This run uses the IHP SG13G2 PDK with a modified .lib file. The gates' delay, capacitance and power values were changed, so the results differ from those of the original IHP SG13G2. The other PDK files (.lef, .gds, wire RC) are unchanged.

===== config.mk =====
export PLATFORM = ihp-sg13g2
export DESIGN_NAME = positron_layer_ctrl
export DESIGN_NICKNAME = d
export VERILOG_FILES = /design/src/rtl/positron_layer_ctrl.sv
export SDC_FILE = /design/constraint.sdc
export NUM_CORES = 1
export LEC_CHECK = 0
export BUFFER_PORTS_ARGS = -buffer_cell sg13g2_buf_2
export CORE_MARGIN = 20
export CORE_UTILIZATION = 60
export CTS_CLUSTER_DIAMETER = 50
export DETAILED_ROUTE_END_ITERATION = 10
export HOLD_SLACK_MARGIN = 0.06
export LIB_FILES = /design/modified/sg13g2_stdcell_typ_1p20V_25C.lib
export PLACE_DENSITY = 0.85
export SETUP_SLACK_MARGIN = 0.4
export SLEW_MARGIN = 20
export SYNTH_ARGS = -nofsm -noshare
export SYNTH_HDL_FRONTEND = slang
export SYNTH_SLANG_ARGS = --single-unit

===== constraint.sdc =====
create_clock -name clk -period 6.6 [get_ports clk]
set_clock_uncertainty 0.15 [all_clocks]
set_input_delay 0.66 -clock clk [delete_from_list [all_inputs] [get_ports clk]]
set_output_delay 0.66 -clock clk [all_outputs]
set_load 0.03 [all_outputs]

===== src/rtl/positron_layer_ctrl.sv =====
// Framing and result-serialisation controller for one dense posit layer.
// Cuts the input stream into frames for the neuron array and drains captured results through a ping-pong buffer.
module positron_layer_ctrl #(
  parameter int NB_UPSTREAM_POSITRON = 784,
  parameter int NB_POSITRON          = 20,
  parameter int POSIT_WIDTH          = 16,
  parameter int NB_LANES             = 1
) (
  input  logic                                clk,
  input  logic                                rst_n,
  output logic                                rtr_o,
  input  logic                                rts_i,
  input  logic                                eow_i,
  input  logic [POSIT_WIDTH-1:0]              posit_i,
  output logic                                arr_rts_o,
  output logic                                arr_sow_o,
  output logic                                arr_eow_o,
  output logic [POSIT_WIDTH-1:0]              arr_posit_o,
  input  logic                                arr_rtr_i,
  input  logic                                res_rts_i,
  input  logic                                res_eow_i,
  input  logic [NB_POSITRON*POSIT_WIDTH-1:0]  res_data_i,
  output logic                                res_rtr_o,
  input  logic                                rtr_i,
  output logic                                rts_o,
  output logic                                eow_o,
  output logic [NB_LANES*POSIT_WIDTH-1:0]     posit_o,
  output logic [NB_LANES-1:0]                 keep_o,
  output logic                                short_frame_o,
  output logic [15:0]                         frame_cnt_o
);

  localparam int NB_BEATS = (NB_POSITRON + NB_LANES - 1) / NB_LANES;
  localparam int BEAT_W   = (NB_BEATS > 1) ? $clog2(NB_BEATS) : 1;
  localparam int WC_W     = $clog2(NB_UPSTREAM_POSITRON);
  localparam int RES_W    = NB_POSITRON * POSIT_WIDTH;

  logic [WC_W-1:0]   wc_q;
  logic [15:0]       frame_cnt_q;
  logic              short_q;
  logic              tlast_q;
  logic              wr_bank_q;
  logic              rd_bank_q;
  logic [1:0]        full_q;
  logic [1:0]        tag_q;
  logic [BEAT_W-1:0] beat_q;
  logic [RES_W-1:0]  bank_q [2];

  logic accept;
  logic wc_last;
  logic capture;
  logic xfer;
  logic last_beat;

  assign rtr_o       = arr_rtr_i;
  assign arr_rts_o   = rts_i;
  assign arr_posit_o = posit_i;
  assign accept      = rts_i & arr_rtr_i;

  assign wc_last   = (wc_q == WC_W'(NB_UPSTREAM_POSITRON - 1));
  assign arr_sow_o = rts_i & (wc_q == '0);
  assign arr_eow_o = rts_i & (wc_last | eow_i);

  assign res_rtr_o = ~full_q[wr_bank_q];
  assign capture   = res_rts_i & res_eow_i & res_rtr_o;

  assign rts_o     = full_q[rd_bank_q];
  assign last_beat = (beat_q == BEAT_W'(NB_BEATS - 1));
  assign xfer      = rts_o & rtr_i;
  assign eow_o     = rts_o & tag_q[rd_bank_q] & last_beat;

  assign short_frame_o = short_q;
  assign frame_cnt_o   = frame_cnt_q;

  // Gated by rts_o so an empty or just-reset buffer presents zeros.
  always_comb begin
    posit_o = '0;
    keep_o  = '0;
    if (rts_o) begin
      for (int j = 0; j < NB_LANES; j++) begin
        if (int'(beat_q) * NB_LANES + j < NB_POSITRON) begin
          posit_o[j*POSIT_WIDTH +: POSIT_WIDTH] =
            bank_q[rd_bank_q][(int'(beat_q) * NB_LANES + j) * POSIT_WIDTH +: POSIT_WIDTH];
          keep_o[j] = 1'b1;
        end
      end
    end
  end

  always_ff @(posedge clk or negedge rst_n) begin
    if (!rst_n) begin
      wc_q        <= '0;
      frame_cnt_q <= '0;
      short_q     <= 1'b0;
      tlast_q     <= 1'b0;
      wr_bank_q   <= 1'b0;
      rd_bank_q   <= 1'b0;
      full_q      <= '0;
      tag_q       <= '0;
      beat_q      <= '0;
    end else begin
      if (accept) begin
        if (arr_eow_o) begin
          wc_q        <= '0;
          frame_cnt_q <= frame_cnt_q + 16'd1;
        end else begin
          wc_q <= wc_q + WC_W'(1);
        end
      end
      short_q <= accept & eow_i & ~wc_last;

      // A capture in the same cycle as a new tlast takes the old flag value.
      if (accept & eow_i)
        tlast_q <= 1'b1;
      else if (capture)
        tlast_q <= 1'b0;

      if (capture) begin
        tag_q[wr_bank_q]  <= tlast_q;
        full_q[wr_bank_q] <= 1'b1;
        wr_bank_q         <= ~wr_bank_q;
      end

      if (xfer) begin
        if (last_beat) begin
          beat_q            <= '0;
          full_q[rd_bank_q] <= 1'b0;
          rd_bank_q         <= ~rd_bank_q;
        end else begin
          beat_q <= beat_q + BEAT_W'(1);
        end
      end
    end
  end

  always_ff @(posedge clk) begin
    if (capture)
      bank_q[wr_bank_q] <= res_data_i;
  end

endmodule


===== ihp-sg13g2_excerpts/config.mk =====
# Some lines of ihp-sg13g2/config.mk
# The design's config.mk overrides what is set with ?=.
export DONT_USE_CELLS += \
sg13g2_lgcp_1 \
sg13g2_sighold \
sg13g2_slgcp_1 \
sg13g2_dfrbp_2
export MIN_ROUTING_LAYER    ?= Metal2
export MAX_ROUTING_LAYER    ?= Metal5

===== ihp-sg13g2_excerpts/tech.lef =====
# Some lines of ihp-sg13g2/lef/sg13g2_tech.lef
LAYER Metal1
  TYPE ROUTING ;
  DIRECTION HORIZONTAL ;
  PITCH 0.42 ;
  WIDTH 0.16 ;
END Metal1
LAYER Metal2
  TYPE ROUTING ;
  DIRECTION VERTICAL ;
  PITCH 0.48 ;
  WIDTH 0.20 ;
END Metal2
LAYER Metal3
  TYPE ROUTING ;
  DIRECTION HORIZONTAL ;
  PITCH 0.42 ;
  WIDTH 0.20 ;
END Metal3
LAYER Metal4
  TYPE ROUTING ;
  DIRECTION VERTICAL ;
  PITCH 0.48 ;
  WIDTH 0.20 ;
END Metal4
LAYER Metal5
  TYPE ROUTING ;
  DIRECTION HORIZONTAL ;
  PITCH 0.42 ;
  WIDTH 0.20 ;
END Metal5
# Some lines of ihp-sg13g2/lef/sg13g2_stdcell.lef
SITE CoreSite
  CLASS CORE ;
  SIZE 0.48 BY 3.78 ;
END CoreSite

===== ihp-sg13g2_excerpts/setRC.tcl =====
# Some lines of ihp-sg13g2/setRC.tcl
# kohm/um and pF/um, for estimates until the routed wires are extracted.
set_layer_rc -layer Metal2 -resistance 2.53519E-03 -capacitance 1.69121E-04
set_layer_rc -layer Metal3 -resistance 1.54329E-03 -capacitance 1.82832E-04
set_layer_rc -layer Metal4 -resistance 6.31424E-04 -capacitance 1.66454E-04
set_layer_rc -layer Metal5 -resistance 6.84051E-04 -capacitance 8.57431E-05
set_wire_rc -signal -resistance 2.07259E-03 -capacitance 1.73072E-04
set_wire_rc -clock -resistance 2.48603E-03 -capacitance 1.44812E-04

===== ihp-sg13g2_excerpts/modified/cells.lib =====
/* modified .lib (not the original values) */
/* Excerpt of the modified library that the flow read. It holds, for a selection of cell families,
   the type with the most instances after synthesis. Some cells of the worst setup path after layout
   are included. Delay tables are given for some arcs of that path, cut to the rows and columns near
   its slews and loads. Of an arc's conditions, only those that set its delay on the path are kept.
   The other tables are samples, cut to their first index points. Other cells, attributes and tables
   are omitted. */
/* /design/modified/sg13g2_stdcell_typ_1p20V_25C.lib (modified) */
library (sg13g2_stdcell_typ_1p20V_25C) {
  delay_model : table_lookup;
  capacitive_load_unit (1,pf);
  leakage_power_unit : "1pW";
  time_unit : "1ns";
  voltage_unit : "1V";
  input_threshold_pct_fall : 50;
  input_threshold_pct_rise : 50;
  nom_voltage : 1.2;
  output_threshold_pct_fall : 50;
  output_threshold_pct_rise : 50;
  slew_lower_threshold_pct_fall : 20;
  slew_lower_threshold_pct_rise : 20;
  slew_upper_threshold_pct_fall : 80;
  slew_upper_threshold_pct_rise : 80;
  power_lut_template (POWER_7x7ds1) {
    variable_1 : input_transition_time;
    variable_2 : total_output_net_capacitance;
  }
  lu_table_template (TIMING_DELAY_7x7ds1) {
    variable_1 : input_net_transition;
    variable_2 : total_output_net_capacitance;
  }
  power_lut_template (passive_POWER_7x1ds1) {
    variable_1 : input_transition_time;
  }
  cell (sg13g2_a22oi_1) {
    area : 10.8486;
    cell_leakage_power : 101.371;
    pin (Y) {
      direction : "output";
      function : "!((A1*A2)+(B1*B2))";
      max_capacitance : 0.3;
      timing () {
        related_pin : "A1";
        timing_sense : negative_unate;
        timing_type : combinational;
        cell_rise (TIMING_DELAY_7x7ds1) {
          index_1 ("0.0186, 0.0966");
          index_2 ("0.001, 0.0234, 0.039");
          values ( \
            "0.087602, 0.300591, 0.4467", \
            "0.132885, 0.354547, 0.50126" \
          );
        }
      }
    }
    pin (A1) {
      direction : "input";
      capacitance : 0.00273118;
    }
    pin (A2) {
      direction : "input";
      capacitance : 0.00272421;
    }
    pin (B1) {
      direction : "input";
      capacitance : 0.00267333;
    }
    pin (B2) {
      direction : "input";
      capacitance : 0.00265354;
    }
  }
  cell (sg13g2_and3_1) {
    area : 12.7008;
    cell_leakage_power : 117.33;
    pin (X) {
      direction : "output";
      function : "(A*B*C)";
      max_capacitance : 0.3;
      timing () {
        related_pin : "A";
        timing_sense : positive_unate;
        timing_type : combinational;
        cell_rise (TIMING_DELAY_7x7ds1) {
          index_1 ("0.0186, 0.0966");
          index_2 ("0.001, 0.0234, 0.039");
          values ( \
            "0.149235, 0.274743, 0.347722", \
            "0.202022, 0.328378, 0.401835" \
          );
        }
      }
    }
    pin (A) {
      direction : "input";
      capacitance : 0.00192715;
    }
    pin (B) {
      direction : "input";
      capacitance : 0.00191095;
    }
    pin (C) {
      direction : "input";
      capacitance : 0.00191708;
    }
  }
  cell (sg13g2_buf_1) {
    area : 7.2576;
    pin (X) {
      direction : "output";
      function : "A";
      max_capacitance : 0.3;
      timing () {
        related_pin : "A";
        timing_sense : positive_unate;
        timing_type : combinational;
        cell_rise (TIMING_DELAY_7x7ds1) {
          index_1 ("0.0966, 0.174, 0.3294, 0.6408");
          index_2 ("0.039, 0.0648, 0.108");
          values ( \
            "0.368391, 0.505558, 0.735396", \
            "0.409395, 0.546793, 0.776323", \
            "0.470215, 0.606992, 0.836253", \
            "0.557943, 0.694547, 0.922956" \
          );
        }
      }
    }
    pin (A) {
      direction : "input";
      capacitance : 0.00169754;
    }
  }
  cell (sg13g2_buf_2) {
    area : 9.072;
    cell_leakage_power : 159.76;
    pin (X) {
      direction : "output";
      function : "A";
      max_capacitance : 0.6;
      timing () {
        related_pin : "A";
        timing_sense : positive_unate;
        timing_type : combinational;
        cell_rise (TIMING_DELAY_7x7ds1) {
          index_1 ("0.6408, 1.263, 2.5074");
          index_2 ("0.001, 0.0468");
          values ( \
            "0.38379, 0.549601", \
            "0.508232, 0.703762", \
            "0.677523, 0.917583" \
          );
        }
      }
      internal_power () {
        related_pin : "A";
        rise_power (POWER_7x7ds1) {
          index_1 ("0.0186, 0.0966");
          index_2 ("0.001, 0.0468");
          values ( \
            "0.00913074, 0.0100573", \
            "0.00888188, 0.00957334" \
          );
        }
      }
    }
    pin (A) {
      direction : "input";
      capacitance : 0.00196444;
    }
  }
  cell (sg13g2_dfrbpq_1) {
    area : 48.9888;
    cell_leakage_power : 245.048;
    pin (Q) {
      direction : "output";
      function : "IQ";
      max_capacitance : 0.3;
      timing () {
        related_pin : "CLK";
        timing_sense : non_unate;
        timing_type : rising_edge;
        cell_rise (TIMING_DELAY_7x7ds1) {
          index_1 ("0.0186, 0.0966");
          index_2 ("0.0234, 0.039");
          values ( \
            "0.279161, 0.333739", \
            "0.327225, 0.381949" \
          );
        }
      }
    }
    pin (CLK) {
      direction : "input";
      capacitance : 0.00279738;
      internal_power () {
        rise_power (passive_POWER_7x1ds1) {
          index_1 ("0.0186, 0.0966, 0.174");
          values ( \
            "0.0104945, 0.0101275, 0.0101526" \
          );
        }
      }
    }
    pin (D) {
      direction : "input";
      capacitance : 0.00143382;
    }
    pin (RESET_B) {
      direction : "input";
      capacitance : 0.00513753;
    }
    ff (IQ,IQN) {
      clear : "RESET_B'";
      clocked_on : "CLK";
      next_state : "D";
    }
  }
  cell (sg13g2_inv_1) {
    area : 5.4432;
    cell_leakage_power : 59.853;
    pin (Y) {
      direction : "output";
      function : "!(A)";
      max_capacitance : 0.3;
      timing () {
        related_pin : "A";
        timing_sense : negative_unate;
        timing_type : combinational;
        cell_rise (TIMING_DELAY_7x7ds1) {
          index_1 ("0.0186, 0.0966");
          index_2 ("0.001, 0.0234");
          values ( \
            "0.0335205, 0.138382", \
            "0.0649284, 0.207628" \
          );
        }
      }
    }
    pin (A) {
      direction : "input";
      capacitance : 0.00272408;
    }
  }
  cell (sg13g2_mux2_1) {
    area : 18.144;
    cell_leakage_power : 155.194;
    pin (X) {
      direction : "output";
      function : "(!S*A0)+(S*A1)";
      max_capacitance : 0.3;
      internal_power () {
        related_pin : "S";
        rise_power (POWER_7x7ds1) {
          index_1 ("0.0186, 0.0966, 0.174");
          index_2 ("0.001, 0.0234");
          values ( \
            "0.00862293, 0.0089845", \
            "0.00853616, 0.00887939", \
            "0.00850652, 0.00878249" \
          );
        }
      }
    }
    pin (A0) {
      direction : "input";
      capacitance : 0.00278055;
    }
    pin (A1) {
      direction : "input";
      capacitance : 0.00288461;
    }
    pin (S) {
      direction : "input";
      capacitance : 0.00505031;
    }
  }
  cell (sg13g2_mux4_1) {
    area : 38.1024;
    pin (X) {
      direction : "output";
      function : "(A0*(!S0*!S1))+(A1*(S0*!S1))+(A2*(!S0*S1))+(A3*(S0*S1))";
      max_capacitance : 0.3;
      timing () {
        related_pin : "S0";
        timing_sense : positive_unate;
        timing_type : combinational;
        when : "(!A2 * A3 * S1)";
        cell_rise (TIMING_DELAY_7x7ds1) {
          index_1 ("0.3294, 0.6408, 1.263");
          index_2 ("0.001, 0.0234");
          values ( \
            "0.307128, 0.422157", \
            "0.391422, 0.516773", \
            "0.504942, 0.652886" \
          );
        }
      }
    }
    pin (A0) {
      direction : "input";
      capacitance : 0.0027824;
    }
    pin (A1) {
      direction : "input";
      capacitance : 0.00275974;
    }
    pin (A2) {
      direction : "input";
      capacitance : 0.00278105;
    }
    pin (A3) {
      direction : "input";
      capacitance : 0.00284281;
    }
    pin (S0) {
      direction : "input";
      capacitance : 0.00824878;
    }
    pin (S1) {
      direction : "input";
      capacitance : 0.00501805;
    }
  }
  cell (sg13g2_nand2_1) {
    area : 7.2576;
    cell_leakage_power : 36.5605;
    pin (Y) {
      direction : "output";
      function : "!(A*B)";
      max_capacitance : 0.3;
      timing () {
        related_pin : "A";
        timing_sense : negative_unate;
        timing_type : combinational;
        cell_rise (TIMING_DELAY_7x7ds1) {
          index_1 ("0.0186, 0.0966");
          index_2 ("0.001, 0.0234, 0.039");
          values ( \
            "0.0381662, 0.145925, 0.218561", \
            "0.0734254, 0.217582, 0.292809" \
          );
        }
      }
    }
    pin (A) {
      direction : "input";
      capacitance : 0.00282821;
    }
    pin (B) {
      direction : "input";
      capacitance : 0.00291856;
    }
  }
  cell (sg13g2_nor2_1) {
    area : 7.2576;
    cell_leakage_power : 40.6325;
    pin (Y) {
      direction : "output";
      function : "!(A+B)";
      max_capacitance : 0.3;
      timing () {
        related_pin : "B";
        timing_sense : negative_unate;
        timing_type : combinational;
        cell_fall (TIMING_DELAY_7x7ds1) {
          index_1 ("0.0186, 0.0966");
          index_2 ("0.001, 0.0234, 0.039");
          values ( \
            "0.0351019, 0.117985, 0.173138", \
            "0.0691144, 0.19165, 0.251506" \
          );
        }
      }
    }
    pin (A) {
      direction : "input";
      capacitance : 0.00301027;
    }
    pin (B) {
      direction : "input";
      capacitance : 0.00288987;
    }
  }
  cell (sg13g2_o21ai_1) {
    area : 9.072;
    cell_leakage_power : 120.308;
    pin (Y) {
      direction : "output";
      function : "!((A1+A2)*B1)";
      max_capacitance : 0.3;
      timing () {
        related_pin : "A1";
        timing_sense : negative_unate;
        timing_type : combinational;
        cell_rise (TIMING_DELAY_7x7ds1) {
          index_1 ("0.0186, 0.0966");
          index_2 ("0.001, 0.0234, 0.039");
          values ( \
            "0.104273, 0.348858, 0.516335", \
            "0.148743, 0.39941, 0.567328" \
          );
        }
      }
    }
    pin (A1) {
      direction : "input";
      capacitance : 0.0028321;
    }
    pin (A2) {
      direction : "input";
      capacitance : 0.0028061;
    }
    pin (B1) {
      direction : "input";
      capacitance : 0.00269609;
    }
  }
  cell (sg13g2_or2_1) {
    area : 9.072;
    cell_leakage_power : 56.2985;
    pin (X) {
      direction : "output";
      function : "(A+B)";
      max_capacitance : 0.3;
      timing () {
        related_pin : "A";
        timing_sense : positive_unate;
        timing_type : combinational;
        cell_rise (TIMING_DELAY_7x7ds1) {
          index_1 ("0.0186, 0.0966");
          index_2 ("0.001, 0.0234, 0.039");
          values ( \
            "0.0992054, 0.21532, 0.291762", \
            "0.164614, 0.281649, 0.358185" \
          );
        }
      }
    }
    pin (A) {
      direction : "input";
      capacitance : 0.00237;
    }
    pin (B) {
      direction : "input";
      capacitance : 0.00220524;
    }
  }
  cell (sg13g2_tiehi) {
    area : 7.2576;
    cell_leakage_power : 26.1297;
    pin (L_HI) {
      direction : "output";
      function : "1";
    }
  }
  cell (sg13g2_xnor2_1) {
    area : 14.5152;
    cell_leakage_power : 149.971;
    pin (Y) {
      direction : "output";
      function : "!(A^B)";
      max_capacitance : 0.3;
      timing () {
        related_pin : "A";
        timing_sense : non_unate;
        timing_type : combinational;
        cell_rise (TIMING_DELAY_7x7ds1) {
          index_1 ("0.0186, 0.0966");
          index_2 ("0.001, 0.0234");
          values ( \
            "0.0647314, 0.221834", \
            "0.097506, 0.260114" \
          );
        }
      }
    }
    pin (A) {
      direction : "input";
      capacitance : 0.00505961;
    }
    pin (B) {
      direction : "input";
      capacitance : 0.00457948;
    }
  }
}

(results with the modified .lib)
# The excerpt's cells in the synthesized netlist

Instances and area:

| cell             | count | total area (um^2) |
|---|---|---|
| mux2_1           | 739   | 13408.4 |
| dfrbpq_1         | 679   | 33263.4 |
| mux4_1           | 112   | 4267.5 |
| buf_2            | 102   | 925.3 |
| a22oi_1          | 53    | 575.0 |
| nor2_1           | 46    | 333.8 |
| buf_1            | 36    | 261.3 |
| nand2_1          | 19    | 137.9 |
| inv_1            | 18    | 98.0 |
| and3_1           | 15    | 190.5 |
| o21ai_1          | 15    | 136.1 |
| or2_1            | 15    | 136.1 |
| xnor2_1          | 13    | 188.7 |
| tiehi            | 1     | 7.3 |
| other types (22) | 289   | 3654.2 |
| all cells        | 2152  | 57583.4 |

# Worst setup path after layout, arc by arc

Loads are pin plus wire capacitance. Wire resistance can move a delay away from a plain table lookup.

Path type: register -> output
Launch clock arrival: 0.6946 ns

Arc by arc:

| cell     | timing arc | edges      | input wire delay (ns) | slew at the input (ns) | fanout | load capacitance (pF) | arc delay (ns) | output arrival (ns) |
|---|---|---|---|---|---|---|---|---|
| dfrbpq_1 | CLK->Q     | rise->rise | 0.0000                | 0.0482                 | 7      | 0.0300                | 0.3202         | 1.0148 |
| buf_1    | A->X       | rise->rise | 0.0004                | 0.1601                 | 5      | 0.0524                | 0.4726         | 1.4877 |
| buf_1    | A->X       | rise->rise | 0.0011                | 0.4166                 | 6      | 0.0619                | 0.6151         | 2.1039 |
| buf_1    | A->X       | rise->rise | 0.0017                | 0.4906                 | 8      | 0.0962                | 0.8180         | 2.9235 |
| mux4_1   | S0->X      | rise->rise | 0.0011                | 0.7529                 | 1      | 0.0209                | 0.5264         | 3.4509 |
| mux4_1   | A3->X      | rise->rise | 0.0006                | 0.1592                 | 1      | 0.0038                | 0.2756         | 3.7272 |
| nor2_1   | B->Y       | rise->fall | 0.0000                | 0.0713                 | 1      | 0.0154                | 0.1281         | 3.8553 |
| nor4_1   | A->Y       | fall->rise | 0.0004                | 0.1422                 | 1      | 0.0216                | 0.6374         | 4.4932 |
| buf_2    | A->X       | rise->rise | 0.0009                | 0.6517                 | 1      | 0.0365                | 0.5142         | 5.0082 |

Data arrival time: 5.0090 ns
Required time: 5.7900 ns
Path slack: 0.7810 ns

(results with the modified .lib)
==> results.py <==
metrics = {
    "routing": {
        "antenna_left": 0,
        "drc": 0,
        "drt-vias-per-instance": 6.23,
        "wl_microns": 133000,
        "wire_per_inst_microns": 37.9,
        "wl_metal3_microns": 54500,
        "route.metal4.wl_microns": 5000,
        "wl_metal2_microns": 73000,
        "vias": 21800,
        "drt_iter0_markers": 1454,
        "dr.pass1.iters": 5,
    },
    "clocking": {
        "cts-buffers-inserted": 120,
        "cts.root.buffer_cell": "buf_16",
        "htreeDepth": 4,
        "ctsLongestPathBuffers": 3,
        "clk_pin_slew_ns": 0.05,
        "clock_latency_ns": 0.70,
        "clock_sinks": 679,
        "cts_tree": "built",
        "postCtsSetupBuffers": 0,
    },
    "worst_setup_path": {
        "reg2reg_slack_ns": 2.57,
        "crit_path_frequent_cell": "buf_1",
        "crit_buf_inv": 4,
        "start_kind": "flop",
        "slowest_stage": "buf_1",
        "worstSetupPathType": "flop to output port",
        "cp_top_family": "buffers and inverters",
        "cp.arrival_ns": 5.01,
        "endpoint_kind": "output port",
        "critPathMaxFanout": 8,
        "crit_chain": "buf_1, buf_1, buf_1, mux4_1, mux4_1, nor2_1, nor4_1, buf_2",
        "cpPeakStageDelay_ns": 0.82,
        "cp_data_required_time_ns": 5.79,
    },
    "timing": {
        "max-slew-margin-rel_pct": 51.5,
        "layout_setup_ws_ns": 0.781,
        "hold_viol": 0,
        "drv_fanout": 1,
        "tightest_slew_ns": 1.22,
        "setup_viol": 0,
        "fmax_ghz": 0.172,
        "rsz0062_at_grt": "false",
        "fin_setup_tns_ns": 0,
        "period_minus_slack_ns": 5.82,
        "finalCritPeriodShare_pct": 88.2,
        "drv_slew": 0,
    },
    "floorplan": {
        "dieArea_sq_mm": 0.122,
        "tap_cells": 0,
        "start_util_pct": 60.7,
        "core-area_sq_mm": 0.0948,
        "die_y_microns": 350,
        "ios": 401,
        "rows": 81,
        "dieWidth_microns": 350,
    },
    "placed_design": {
        "place_hpwl_microns": 98200,
        "place_area_sq_mm": 0.0648,
        "place_ws_ns": 1.17,
        "numPortBuffers": 368,
        "routabilityCongestion": 0.547,
    },
    "final_layout": {
        "drive_gt1_share_pct": 16.6,
        "area_growth_pct": 28.0,
        "nets": 3771,
        "final_core_util_pct": 77.7,
        "fillers": 3160,
        "fin_area_sq_mm": 0.0737,
        "antenna_cells": 0,
    },
    "logic_synthesis": {
        "avgSynthCellArea_sq_um": 26.8,
        "ys_warn_count": 1,
        "yosys_register_bits": 679,
        "synth_cell_types": 36,
        "syn_area_sq_mm": 0.0576,
        "syn_inst": 2152,
        "yosysSeqAreaShare_pct": 57.8,
    },
    "power_and_ir_drop": {
        "power_density_mw_per_mm2": 235,
        "p_leak_uw": 1.12,
        "fin_total_pwr_uw": 17300,
        "ir_drop_v": 0.00402,
    },
    "grt": {
        "gr-max-usage-layer": "Metal2",
        "use_metal2_pct": 34.1,
        "antenna_found_initial": 0,
        "grt_pass1_wl_microns": 184000,
        "grt_max_degree": 17,
        "grt_overflow": 0,
        "metal3_usage_pct": 20.2,
        "grt_usage_pct": 13.3,
        "grt_pass1_vias": 22700,
        "grtUsagemetal4_pct": 0.249,
    },
    "flow_run": {
        "drv_cap": 0,
    },
    "hold_path": {
        "hold_class": "input port to flop",
    },
    "status": {
        "status": "complete, but fails checks",
        "violations": "fanout limit",
    },
}
## through the flow
stage,hold slack (ns),std cells
final,0.123,3500
after floorplan,0.236,2791
after global routing,0.0514,3500
after CTS,0.0600,3441
after global placement,0.184,3178
after detailed placement,0.209,3178
## path summary, 6_finish.rpt
| path | from | end | cells after the start |
|---|---|---|---|
| hold reg to reg | frame_cnt_o[11]$_DFFE_PN0P_ | frame_cnt_o[11]$_DFFE_PN0P_ | 1 |
| min in group asynchronous | rst_n | frame_cnt_o[14]$_DFFE_PN0P_ | 1 |
| setup reg to reg | wr_bank_q$_DFFE_PN0P_ | bank_q[1][133]$_DFFE_PP_ | 7 |
| max in group asynchronous | rst_n | beat_q[1]$_DFFE_PN0P_ | 4 |
| setup / recovery | rd_bank_q$_DFFE_PN0P_ | posit_o[0] | 8 |
| hold / removal | res_data_i[105] | bank_q[0][105]$_DFFE_PP_ | 2 |
## worst reg2reg max path, stage delays in order, from the launching register on
cell	delay, ns
dfrbpq_1	0.25
inv_1	0.10
nor3_1	0.98
buf_2	0.71
buf_2	0.42
buf_2	0.40
buf_1	0.53
mux2_1	0.34
## layer usage
| layer | vias up | share of wire (%) |
|---|---|---|
| Metal3 | 690 | 41 |
| Metal4 | 8 | 3.8 |
| Metal5 | - | 0.068 |
| Metal1 | 10600 | - |
| Metal2 | 10500 | 55 |
## sequential cells by signal (all words and copies together) (netlist names)
name	cells
beat_q	5
tag_q	2
bank_q	640
frame_cnt_o	16
full_q	2
tlast_q	1
rd_bank_q	1
short_frame_o	1
wc_q	10
wr_bank_q	1
## timing repair
action | in CTS | in global routing
hold endpoints to repair | 99 | 76
endpoints found under the setup margin | 1 | 8
resized for setup | 1 | 4
hold buffers | 68 | 59
## report_power, final
part | internal, uW | switching (uW) | total (uW)
clock | 2930 | 1310 | 4240
combinational | 2440 | 2050 | 4490
sequential | 7780 | 826 | 8610
total | 13200 | 4190 | 17300
## synth_stat cells
| master | n | area (sq um) |
|---|---|---|
| nor3_2 | 3 | 49.0 |
| a221oi_1 | 33 | 479 |
| buf_4 | 48 | 697 |
| nor2_1 | 46 | 334 |
| a22oi_1 | 53 | 575 |
| a21oi_1 | 40 | 363 |
| nand3b_1 | 13 | 165 |
| buf_8 | 21 | 495 |
| and2_1 | 10 | 90.7 |
| xor2_1 | 8 | 116 |
| buf_1 | 36 | 261 |
| mux2_1 | 739 | 13400 |
| o21ai_1 | 15 | 136 |
| inv_1 | 18 | 98.0 |
| tiehi | 1 | 7.26 |
| buf_16 | 2 | 90.7 |
| buf_2 | 102 | 925 |
| nor2_2 | 1 | 10.9 |
| nor4_2 | 1 | 21.8 |
| nand2b_1 | 15 | 136 |
| xnor2_1 | 13 | 189 |
| mux4_1 | 112 | 4270 |
| nor3_1 | 28 | 254 |
| and3_1 | 15 | 191 |
| or3_1 | 5 | 63.5 |
| nand3_1 | 8 | 72.6 |
| nor2b_1 | 18 | 163 |
| or2_1 | 15 | 136 |
| and4_1 | 2 | 29.0 |
| or4_1 | 1 | 14.5 |
| dfrbpq_1 | 679 | 33300 |
| a21o_1 | 3 | 38.1 |
| nand2_1 | 19 | 138 |
| inv_2 | 3 | 21.8 |
| nand4_1 | 8 | 87.1 |
| nor4_1 | 18 | 196 |
## placed cells by master (no fill, tap or decap), drive strengths merged
master | netlist | routed
a21o | 3 | 3
a21oi | 40 | 40
a221oi | 33 | 33
a22oi | 53 | 53
and2 | 10 | 10
and3 | 15 | 15
and4 | 2 | 2
buf | 209 | 755
dfrbpq | 679 | 679
dlygate4sd3 | 0 | 127
inv | 21 | 57
mux2 | 739 | 739
mux4 | 112 | 112
nand2 | 19 | 19
nand2b | 15 | 15
nand3 | 8 | 8
nand3b | 13 | 13
nand4 | 8 | 8
nor2 | 47 | 47
nor2b | 18 | 18
nor3 | 31 | 31
nor4 | 19 | 19
o21ai | 15 | 15
or2 | 15 | 15
or3 | 5 | 5
or4 | 1 | 1
tiehi | 1 | 640
xnor2 | 13 | 13
xor2 | 8 | 8
## layout make-up
type                            count  area [sq um]  share of cell area [%]
Sequential cell                   679         33300                    45.1
Clock inverter                     36           327                   0.443
Tie cell                          640          4640                    6.30
Inverter                           21           120                   0.163
Timing Repair Buffer              723          7080                    9.61
Multi-Input combinational cell   1242         21700                    29.5
Clock buffer                      159          6500                    8.83
## cell families after synthesis
family,Yosys count,share of synthesized area [%]
compound gates,144,2.76
flops,679,57.8
buf+inv,230,4.50
simple gates,226,3.74
xor+xnor,21,0.529
other cells,1,0.0126
mux,851,30.7
Note: power is estimated with default switching activity, not from simulation.
